File: src/rtl/wl_pkg.sv
// Shared types and constants for the weight loader: FSM state encoding,
// error codes and the flush-to-data gap length.
package wl_pkg;

  typedef enum logic [2:0] {
    IDLE     = 3'd0,
    FILL     = 3'd1,
    WAIT_TGT = 3'd2,
    FLUSH    = 3'd3,
    GAP      = 3'd4,
    SEND     = 3'd5,
    DONE     = 3'd6
  } wl_state_e;

  localparam logic [2:0] ERR_NONE   = 3'd0;
  localparam logic [2:0] ERR_SIZE   = 3'd1;
  localparam logic [2:0] ERR_LOCKED = 3'd2;
  localparam logic [2:0] ERR_PROTO  = 3'd3;

  // Cycles between the flush pulse and the first kernel word (target dummy slot).
  localparam int WL_GAP_CYCLES = 1;

endpackage

File: src/rtl/weight_loader_if.sv
// Bus bundle for the weight loader: upstream valid/ready stream plus the
// target weight-buffer write side. master = loader, slave = environment.
interface weight_loader_if #(
  parameter int DATA_WIDTH = 16
);

  logic                  s_valid;
  logic                  s_ready;
  logic [DATA_WIDTH-1:0] s_data;
  logic                  tgt_busy;
  logic                  tgt_unconfiged;
  logic                  flush_kernel;
  logic [DATA_WIDTH-1:0] wt_data;

  modport master (
    input  s_valid, s_data, tgt_busy, tgt_unconfiged,
    output s_ready, flush_kernel, wt_data
  );

  modport slave (
    output s_valid, s_data, tgt_busy, tgt_unconfiged,
    input  s_ready, flush_kernel, wt_data
  );

endinterface

File: src/rtl/wl_stage_ram.sv
// Staging register file: one synchronous write port, one asynchronous read port.
module wl_stage_ram #(
  parameter  int DATA_WIDTH   = 16,
  parameter  int BUFFER_DEPTH = 16,
  localparam int AW           = $clog2(BUFFER_DEPTH)
) (
  input  logic                  clk,
  input  logic                  we,
  input  logic [AW-1:0]         waddr,
  input  logic [DATA_WIDTH-1:0] wdata,
  input  logic [AW-1:0]         raddr,
  output logic [DATA_WIDTH-1:0] rdata
);

  logic [DATA_WIDTH-1:0] mem [BUFFER_DEPTH];

  // Capture one upstream word per accepted handshake.
  // NOTE: the array has no reset; every word read is written during FILL first,
  // so a reset would only cost flops and a wide reset fan-out.
  always_ff @(posedge clk) begin
    if (we) mem[waddr] <= wdata;
  end

  assign rdata = mem[raddr];

endmodule

File: src/rtl/weight_loader.sv
// Weight loader: collects one kernel from an upstream stream, then writes it to
// an idle, unconfigured PE weight buffer as flush / gap / K data words / done.
// Optional target-response monitor: define WEIGHT_LOADER_CHECK_EN.
module weight_loader
  import wl_pkg::*;
#(
  parameter  int DATA_WIDTH   = 16,
  parameter  int BUFFER_DEPTH = 16,
  localparam int AW           = $clog2(BUFFER_DEPTH)
) (
  input  logic                clk,
  input  logic                rstn,
  input  logic                cfg_start,
  input  logic [7:0]          kernel_size,
  weight_loader_if.master     bus,
  output logic                loader_busy,
  output logic                done,
  output logic [2:0]          err
);

  wl_state_e             state;
  logic [7:0]            ks;
  logic [7:0]            count;
  logic [7:0]            idx;
  logic [7:0]            gap_cnt;
  logic                  flush_q;
  logic                  done_q;
  logic [2:0]            err_q;
  logic [DATA_WIDTH-1:0] wt_q;
  logic [DATA_WIDTH-1:0] rdata;
  logic                  s_ready;
  logic                  wr_en;
  logic [AW-1:0]         raddr;
`ifdef WEIGHT_LOADER_CHECK_EN
  logic                  proto_q;
`endif

  assign s_ready = (state == FILL) && (count < ks);
  assign wr_en   = bus.s_valid && s_ready;
  // Prefetch the next word so wt_data can be a registered output.
  assign raddr   = (state == SEND) ? AW'(idx + 8'd1) : '0;

  wl_stage_ram #(
    .DATA_WIDTH  (DATA_WIDTH),
    .BUFFER_DEPTH(BUFFER_DEPTH)
  ) u_ram (
    .clk  (clk),
    .we   (wr_en),
    .waddr(AW'(count)),
    .wdata(bus.s_data),
    .raddr(raddr),
    .rdata(rdata)
  );

  // Main control FSM with registered flush/data/done/error outputs.
  // NOTE: non-blocking assignments throughout so every register samples the
  // pre-edge values, independent of statement order.
  always_ff @(posedge clk or negedge rstn) begin
    if (!rstn) begin
      state   <= IDLE;
      ks      <= '0;
      count   <= '0;
      idx     <= '0;
      gap_cnt <= '0;
      flush_q <= 1'b0;
      done_q  <= 1'b0;
      err_q   <= ERR_NONE;
      wt_q    <= '0;
`ifdef WEIGHT_LOADER_CHECK_EN
      proto_q <= 1'b0;
`endif
    end else begin
      flush_q <= 1'b0;
      done_q  <= 1'b0;
      err_q   <= ERR_NONE;
      case (state)
        IDLE: begin
          if (cfg_start) begin
            ks <= kernel_size;
            if (kernel_size == 8'd0 || kernel_size > 8'(BUFFER_DEPTH)) begin
              err_q <= ERR_SIZE;
            end else begin
              count <= '0;
              state <= FILL;
            end
          end
        end
        FILL: begin
          if (wr_en) begin
            count <= count + 8'd1;
            if (count + 8'd1 == ks) state <= WAIT_TGT;
          end
        end
        WAIT_TGT: begin
          if (!bus.tgt_unconfiged) begin
            err_q <= ERR_LOCKED;
            state <= IDLE;
          end else if (!bus.tgt_busy) begin
            flush_q <= 1'b1;
            state   <= FLUSH;
          end
        end
        FLUSH: begin
          gap_cnt <= '0;
          state   <= GAP;
`ifdef WEIGHT_LOADER_CHECK_EN
          proto_q <= 1'b0;
`endif
        end
        GAP: begin
`ifdef WEIGHT_LOADER_CHECK_EN
          if (!bus.tgt_busy) proto_q <= 1'b1;
`endif
          if (gap_cnt == 8'(WL_GAP_CYCLES - 1)) begin
            idx   <= '0;
            wt_q  <= rdata;
            state <= SEND;
          end else begin
            gap_cnt <= gap_cnt + 8'd1;
          end
        end
        SEND: begin
          if (idx == ks - 8'd1) begin
`ifdef WEIGHT_LOADER_CHECK_EN
            if (!bus.tgt_busy) proto_q <= 1'b1;
`endif
            wt_q   <= '0;
            done_q <= 1'b1;
            state  <= DONE;
          end else begin
            idx  <= idx + 8'd1;
            wt_q <= rdata;
          end
        end
        DONE:    state <= IDLE;
        default: state <= IDLE;
      endcase
    end
  end

  // Error output; the DONE-cycle busy check must see the live target response.
  // NOTE: err gets a default before any conditional override so no latch is inferred.
  always_comb begin
    err = err_q;
`ifdef WEIGHT_LOADER_CHECK_EN
    if (state == DONE && (proto_q || bus.tgt_busy)) err = ERR_PROTO;
`endif
  end

  assign bus.s_ready      = s_ready;
  assign bus.flush_kernel = flush_q;
  assign bus.wt_data      = wt_q;
  assign done             = done_q;
  assign loader_busy      = (state != IDLE);

endmodule

File: src/flat_wrapper.sv
// flat-port wrapper written by rule: the top's interface ports become plain ports
module weight_loader_flat import wl_pkg::*;
#(
  parameter  int DATA_WIDTH   = 16,
  parameter  int BUFFER_DEPTH = 16,
  localparam int AW           = $clog2(BUFFER_DEPTH)
)
  (clk, rstn, cfg_start, kernel_size, loader_busy, done, err, bus_s_valid, bus_s_data, bus_tgt_busy, bus_tgt_unconfiged, bus_s_ready, bus_flush_kernel, bus_wt_data);
  weight_loader_if #(.DATA_WIDTH(DATA_WIDTH)) bus_i ();
  input  logic clk;
  input  logic rstn;
  input  logic cfg_start;
  input  logic [7:0] kernel_size;
  output logic loader_busy;
  output logic done;
  output logic [2:0] err;
  input wire logic [$bits(bus_i.s_valid)-1:0] bus_s_valid;
  input wire logic [$bits(bus_i.s_data)-1:0] bus_s_data;
  input wire logic [$bits(bus_i.tgt_busy)-1:0] bus_tgt_busy;
  input wire logic [$bits(bus_i.tgt_unconfiged)-1:0] bus_tgt_unconfiged;
  output wire logic [$bits(bus_i.s_ready)-1:0] bus_s_ready;
  output wire logic [$bits(bus_i.flush_kernel)-1:0] bus_flush_kernel;
  output wire logic [$bits(bus_i.wt_data)-1:0] bus_wt_data;
  assign bus_i.s_valid = bus_s_valid;
  assign bus_i.s_data = bus_s_data;
  assign bus_i.tgt_busy = bus_tgt_busy;
  assign bus_i.tgt_unconfiged = bus_tgt_unconfiged;
  assign bus_s_ready = bus_i.s_ready;
  assign bus_flush_kernel = bus_i.flush_kernel;
  assign bus_wt_data = bus_i.wt_data;
  weight_loader #(.DATA_WIDTH(DATA_WIDTH), .BUFFER_DEPTH(BUFFER_DEPTH)) u_core (.clk(clk), .rstn(rstn), .cfg_start(cfg_start), .kernel_size(kernel_size), .bus(bus_i), .loader_busy(loader_busy), .done(done), .err(err));
endmodule
File: config.mk
export PLATFORM = asap7
export DESIGN_NAME = weight_loader_flat
export DESIGN_NICKNAME = d
export VERILOG_FILES = /design/src/rtl/wl_pkg.sv /design/src/rtl/weight_loader_if.sv /design/src/rtl/wl_stage_ram.sv /design/src/rtl/weight_loader.sv /design/src/flat_wrapper.sv
export SDC_FILE = /design/constraint.sdc
export NUM_CORES = 1
export LEC_CHECK = 0
export ABC_AREA = 1
export BUFFER_PORTS_ARGS = -buffer_cell BUFx2_ASAP7_75t_R
export CORE_MARGIN = 1.2
export CORE_UTILIZATION = 59
export CORNER = BC
export CTS_BUF_LIST = BUFx4_ASAP7_75t_R
export CTS_CLUSTER_DIAMETER = 40
export DETAILED_ROUTE_END_ITERATION = 8
export GPL_TIMING_DRIVEN = 0
export HOLD_SLACK_MARGIN = 12.0
export PLACE_DENSITY = 0.79
export SLEW_MARGIN = 20
export SYNTH_ARGS = -nofsm -noshare
export SYNTH_HDL_FRONTEND = slang
export SYNTH_SLANG_ARGS = --single-unit
export TNS_END_PERCENT = 30
File: constraint.sdc
# times in ps, capacitances in fF
create_clock -name clk -period 308 [get_ports clk]
set_input_delay 15.4 -clock clk [delete_from_list [all_inputs] [get_ports clk]]
set_output_delay 15.4 -clock clk [all_outputs]
set_load 0.5 [all_outputs]
### Word-level counts from Yosys, hierarchy flattened

Memories as Yosys holds them, arrays and structs flattened.
Index checks and enable logic that the tools add are counted.

* bits in registers: 56
* RAM bits: 256
* input port bits: 30
* output and inout bits: 23
* logic and storage cells: 81
* memories kept: 1

* add/subtract/negate cells: 4
* $lt $le $gt $ge: 2
* eq/ne operators: 16
* mux-type cells: 33
* reductions and logical operators: 16

Memories
* u_core.u_ram.mem: words 16, width 16, rd ports 1, clocked after Yosys merged registers in 0, write ports 1, RTL line wl_stage_ram.sv:15 `logic [DATA_WIDTH-1:0] mem [BUFFER_DEPTH];`

Operator list (count)
* $mux W8: 6
* $pmux W8 S2: 3
* $mux W16: 2
* $pmux W16 S2: 1
* $mux W3: 9
* $add A8 B1 Y8 const B: 3
* $pmux W3 S6: 1
* $eq A8 B8 Y1: 2
* $logic_not A8 Y1: 2
* $ne A2 B2 Y1 const B: 7
* $gt A8 B5 Y1 const B: 1
* $lt A8 B8 Y1: 1
* $mux W1: 8
* $sub A8 B1 Y8 const B: 1
* $reduce_and A7 Y1: 1
* $eq A3 B2 Y1 const B: 2
* $eq A3 B3 Y1 const B: 2
* $pmux W3 S2: 1
* $reduce_and A2 Y1: 3
* $reduce_bool A2 Y1: 3
* $mux W4: 1
* $reduce_and A4 Y1: 1
* $eq A3 B1 Y1 const B: 1
* $logic_not A3 Y1: 1
* other kinds (7): 8

### Longest topological paths before layout

* word-level depth: 5
* gate-level depth with buffers: 14
* mapped depth without buffers: 12

### Modules after synthesis

A second synthesis with hierarchy kept.

* cells, all modules: 1916
* area total of the unflattened synthesis: 247.875 µm²

By module, submodules not included
* wl_stage_ram: instances 1, cells each 1426, area an instance 186.420 µm², sequential area each 74.650 µm²
* weight_loader: instances 1, cells each 490, area an instance 61.455 µm², sequential area each 20.849 µm²

### Worst setup path before layout

Ideal clock, no wire load.

* path type: reg2reg
* from: register u_core.state[1]
* to: register u_core.wt_q[1], in the netlist u_core.bus.wt_data[1]
* setup time: 15.3 ps
* arrival: 238.5 ps
* data required time: 292.7 ps
* setup slack: 54.2 ps
* cell stages (with the launch flop): 13
* buffers on the path: 3
* clock period less this slack: 253.8 ps
* path through: DFFASRHQNx1 -> INVx3 -> NOR2x2 -> NAND2x1 -> BUFx6f -> NOR2x2 -> BUFx3 -> BUFx3 -> AOI211x1 -> OAI21x1 -> AOI21x1 -> NOR2x1 -> OAI21x1

* word-level cells in the longest chain between the ends: 5
* elaborated cells on any way between the ends: 10
* classes of those cells: eq/ne (3); mux (4); reduce/logical (2); memory (1)

RTL lines
* from (decl): RTL line weight_loader.sv:21 `wl_state_e state;`
* from (signal assigned): RTL line weight_loader.sv:60 `state <= IDLE;`
* from (signal assigned): RTL line weight_loader.sv:84 `state <= FILL;`
* from (signal assigned): RTL line weight_loader.sv:91 `if (count + 8'd1 == ks) state <= WAIT_TGT;`
* $eq A3 B3 Y1: RTL line weight_loader.sv:41, weight_loader.sv:76
* $mux W4: RTL line weight_loader.sv:41 `assign raddr = (state == SEND) ? AW'(idx + 8'd1) : '0;`
* $mem_v2 Z16 W16
* $mux W16 (on tied branches): RTL line weight_loader.sv:123, weight_loader.sv:114
* $pmux W16 S2: RTL line weight_loader.sv:76 `case (state)`
* to (signal assigned): RTL line weight_loader.sv:116 `wt_q <= rdata;`
* to (signal assigned): RTL line weight_loader.sv:132 `wt_q <= rdata;`
* to (decl): RTL line weight_loader.sv:29 `logic [DATA_WIDTH-1:0] wt_q;`

Parallel ways exist; a longest one is shown, timed or not. The select of a mux whose other input is x is not followed.
A chain may end at the register's enable or synchronous reset.

### Final worst setup path

* from: register u_core.state[1]
* to: register u_core.wt_q[8], in the netlist u_core.bus.wt_data[8]

The elaborated chain is that of the path after synthesis.

==> impl_metrics.prom <==
# TYPE chip_impl_metric gauge
chip_impl_info{name="synth_top_cell_by_area",value="DFFHQNx1_ASAP7_75t_R"} 1
chip_impl_metric{name="route.m4.wl",unit="microns"} 735
chip_impl_metric{name="yosysTopAreaCellShare",unit="%"} 30.8
chip_impl_metric{name="tns",unit="ps"} 0
chip_impl_info{name="cts_tree",value="done"} 1
chip_impl_metric{name="synthesis.yosys.warnings",unit=""} 1
chip_impl_metric{name="fraction_of_synthesis_flops_using_an_asynchronous_set_or_reset_pin",unit="%"} 17.7
chip_impl_metric{name="die_w",unit="microns"} 22.7
chip_impl_metric{name="worstSkewPairLatency",unit="ps"} 76
chip_impl_metric{name="cp_data_required_time",unit="ps"} 367
chip_impl_info{name="worstSetupPathType",value="flip-flop to flip-flop"} 1
chip_impl_metric{name="multi_input_area",unit="sq um"} 125
chip_impl_info{name="crit-reg2reg-launch",value="u_core.state[1]"} 1
chip_impl_info{name="launching_element_of_the_worst_setup_path",value="u_core.state[1]"} 1
chip_impl_metric{name="wl_m3",unit="microns"} 2830
chip_impl_metric{name="dp_hpwl",unit="microns"} 4140
chip_impl_metric{name="antenna_cells_inserted",unit=""} 0
chip_impl_metric{name="final_antenna_net_count",unit=""} 0
chip_impl_metric{name="post_syn_area_per_cell",unit="sq um"} 0.132
chip_impl_metric{name="routed-via-count",unit=""} 17300
chip_impl_metric{name="layout.nets",unit=""} 2174
chip_impl_metric{name="cap_violations",unit=""} 0
chip_impl_metric{name="wl_m2",unit="microns"} 2120
chip_impl_info{name="layout.cells.most_common_list",value="DFFHQNx1_ASAP7_75t_R, BUFx2_ASAP7_75t_R, NOR2x1_ASAP7_75t_R, INVx1_ASAP7_75t_R, NAND2x1_ASAP7_75t_R"} 1
chip_impl_metric{name="area_delta_synth_final",unit="%"} 12.1
chip_impl_metric{name="filler_cell_count",unit=""} 2035
chip_impl_metric{name="critical_path_peak_fanout",unit=""} 10
chip_impl_metric{name="port-buffer-count",unit=""} 35
chip_impl_metric{name="die_height",unit="microns"} 22.7
chip_impl_metric{name="top_level_ports",unit=""} 53
chip_impl_info{name="layout_commonest_cell",value="DFFHQNx1_ASAP7_75t_R"} 1
chip_impl_info{name="post_synth_main_area_contributors",value="DFFHQNx1_ASAP7_75t_R, DFFASRHQNx1_ASAP7_75t_R, OAI21x1_ASAP7_75t_R, NOR2x1_ASAP7_75t_R, NAND2x1_ASAP7_75t_R"} 1
chip_impl_metric{name="cts_max_level",unit=""} 2
chip_impl_metric{name="finalWeightedCongestion",unit=""} 0.637
chip_impl_metric{name="slowest_delay",unit="ps"} 56
chip_impl_metric{name="cellPowerDensity",unit="nW/um^2"} 23000
chip_impl_metric{name="synth.yosys.seq_area_share",unit="%"} 39.3
chip_impl_metric{name="dpl_cell_area",unit="sq um"} 252
chip_impl_info{name="critical_path.cell_chain",value="INVx3 -> NOR2x2 -> NAND2x1 -> BUFx6f -> NOR2x2 -> BUFx6f -> BUFx4f -> NOR2x1 -> AOI211x1 -> OAI21x1 -> AOI21x1 -> NOR2x1 -> OAI21x1"} 1
chip_impl_metric{name="utilization",unit="%"} 67.4
chip_impl_info{name="crit_slowest_cell",value="DFFASRHQNx1_ASAP7_75t_R"} 1
chip_impl_metric{name="avgRoutedWirePerCell",unit="microns"} 2.52
chip_impl_metric{name="drt_iter0_drc",unit=""} 212
chip_impl_metric{name="placementRows",unit=""} 74
chip_impl_metric{name="fmaxAchievable",unit="MHz"} 3310
chip_impl_metric{name="period_needed",unit="ps"} 302
chip_impl_metric{name="post_synthesis_instance_area",unit="sq um"} 243
chip_impl_info{name="worst_setup_path_end_kind",value="flip-flop"} 1
chip_impl_info{name="clk_root_buffer_cell",value="BUFx4_ASAP7_75t_R"} 1
chip_impl_metric{name="vdd_ir_drop_max",unit="mV"} 7.27
chip_impl_metric{name="final_cell_area",unit="sq um"} 272
chip_impl_metric{name="grt_max_degree",unit=""} 56
chip_impl_info{name="grt_setup_unrepaired",value="no"} 1
chip_impl_metric{name="stdcell_count",unit=""} 2325
chip_impl_metric{name="starting_utilization_of_the_core_area",unit="%"} 60.2
chip_impl_metric{name="crit_path_buffers_inverters",unit=""} 4
chip_impl_metric{name="grt_pass1_vias",unit=""} 15500
chip_impl_metric{name="fp.coreArea",unit="sq um"} 404
chip_impl_metric{name="routed_via_density",unit=""} 7.45
chip_impl_metric{name="fin_worst_skew",unit="ps"} 4.73
chip_impl_metric{name="worst-slew-pin-transition",unit="ps"} 206
chip_impl_metric{name="netlist-cell-type-count",unit=""} 41
chip_impl_metric{name="floorplan.die_area",unit="sq um"} 515
chip_impl_info{name="status",value="finished clean"} 1
chip_impl_metric{name="grt_remaining_overflow",unit=""} 0
chip_impl_info{name="holdCritPathClass",value="input pin to asynchronous set/reset pin"} 1
chip_impl_metric{name="finalSetupViolations",unit=""} 0
chip_impl_metric{name="clock-sinks",unit=""} 311
chip_impl_metric{name="timing.final.max_slew_violations",unit=""} 0
chip_impl_metric{name="timing.final.hold_violations",unit=""} 0
chip_impl_metric{name="dpl.cell_count",unit=""} 2079
chip_impl_info{name="worst_path_dominant_cell_family",value="buffers and inverters"} 1
chip_impl_metric{name="global_route_wire_length_before_repair",unit="microns"} 8770
chip_impl_metric{name="drive_gt1_share",unit="%"} 28.7
chip_impl_metric{name="clock_tree.buffer_depth",unit=""} 3
chip_impl_metric{name="wirelength",unit="microns"} 5870
chip_impl_metric{name="ys_seq_elements",unit=""} 311
chip_impl_metric{name="layout.area.seq",unit="sq um"} 95.5
chip_impl_info{name="ys_dominant_reg_cell",value="DFFHQNx1_ASAP7_75t_R"} 1
chip_impl_metric{name="globalRouteTotalUtil",unit="%"} 13.8
chip_impl_metric{name="worst_setup_hold_path_clk_slew",unit="ps"} 14
chip_impl_info{name="worst_setup_start_kind",value="flip-flop"} 1
chip_impl_metric{name="timing.max_slew.rel_slack",unit="%"} 35.6
chip_impl_metric{name="power.static_leakage",unit="nW"} 171
chip_impl_metric{name="fin_crit_sh",unit="%"} 98.1
chip_impl_metric{name="syn_inst",unit=""} 1842
chip_impl_metric{name="drcViolationCount",unit=""} 0
chip_impl_metric{name="worst_ep_arrival_time",unit="ps"} 361
chip_impl_metric{name="numCtsBuffers",unit=""} 53
chip_impl_metric{name="first_pass_iteration_count_of_the_detailed_router",unit=""} 4
==> tightest hold or removal path, stage by stage <==
cell	delay (ps)
BUFx2_ASAP7_75t_R	10
BUFx2_ASAP7_75t_R	11
BUFx2_ASAP7_75t_R	11
BUFx2_ASAP7_75t_R	11
BUFx2_ASAP7_75t_R	62
==> per-layer routing <==
metal / up-vias / track usage [%] / part of all wire (%)
M1: 6511 / - / -
M3: 1123 / 27.9 / 48
M6: 0 / 0 / 0
M4: 139 / 3.20 / 13
M5: 0 / 3.21 / 3.0
M7: - / 0 / 0
M2: 9540 / 32.9 / 36
==> cells in the mapped netlist (all sizes together), types with 2 or more instances <==
library cell	number
OAI21	168
OR4	2
AO32	4
DFFASRHQN	55
NOR2	225
NAND3	7
XOR2	16
AND3	23
OA21	132
NAND2	233
BUF	131
AO21	147
NOR3	5
AOI21	96
DFFHQN	256
AND4	3
XNOR2	12
OR3	3
AOI211	81
AND2	14
INV	222
OR2	2
==> area by class of cell <==
cell class	count	share of cell area [%]
Inverter	222	3.64
Clock buffer	76	2.85
Tie cell	56	0.900
Tap cell	148	1.59
Clock inverter	12	0.236
Sequential cell	311	35.1
Buffer	131	4.39
Multi-Input combinational cell	1176	46.1
Timing Repair Buffer	193	5.22
==> kinds of logic (layout without fill, tap and decap cells) <==
kind of cell | after synthesis | count (layout) | share of synthesized area, %
XOR/XNOR | 28 | 28 | 1.88
buffers and inverters | 353 | 634 | 8.96
other | 2 | 56 | 0.0360
AND/OR/NAND/NOR | 518 | 518 | 20.1
flip-flops | 311 | 311 | 39.3
AO/OA/AOI/OAI | 630 | 630 | 29.7
==> repair_timing <==
| action | in CTS | in global routing |
|---|---|---|
| endpoints found under the setup margin | 0 | 23 |
| setup buffers | 0 | 9 |
| gates resized for setup | 0 | 6 |
| hold buffers | 149 | 0 |
| hold endpoints to repair | 235 | 0 |
==> flip-flops by register name, summed over array words and instances (netlist names) <==
register / cells
u_core.idx: 8
u_core.done: 1
u_core.state: 3
u_core.err: 2
u_core.gap_cnt: 8
u_core.bus.wt_data: 16
u_core.ks: 8
u_core.count: 8
u_core.bus.flush_kernel: 1
u_core.u_ram.mem: 256
==> power by group <==
group / internal [mW] / switching [mW] / total [mW]
Sequential: 2.13 / 0.233 / 2.36
Clock: 0.591 / 0.563 / 1.15
Combinational: 1.17 / 1.57 / 2.74
Total: 3.89 / 2.37 / 6.26
==> stage by stage <==
| step | total power, mW | worst slack [ps] | hold WS (ps) |
|---|---|---|---|
| after floorplan | 4.67 | 54.2 | -1.50 |
| after global routing | 6.45 | 1.18 | 12.6 |
| after CTS | 6.22 | 0.321 | 12.2 |
| final | 6.26 | 6.01 | 13.0 |
| after global placement | 4.99 | 6.73 | 32.4 |
| after detailed placement | 5.01 | 4.16 | 32.1 |
==> path summary, 6_finish.rpt <==
| check | slack, ps | cells past startpoint | to |
|---|---|---|---|
| max | 6 | 13 | u_core.bus.wt_data[8] |
| min | 13 | 5 | u_core.count[6] |
| max reg2reg | 6 | 13 | u_core.bus.wt_data[8] |
| min reg2reg | 42 | 1 | u_core.gap_cnt[1] |
| max in group asynchronous | 241 | 5 | u_core.bus.wt_data[6] |
| min in group clk | 17 | 6 | u_core.u_ram.mem[15][15] |
Note: power is estimated with default switching activity, not from simulation.
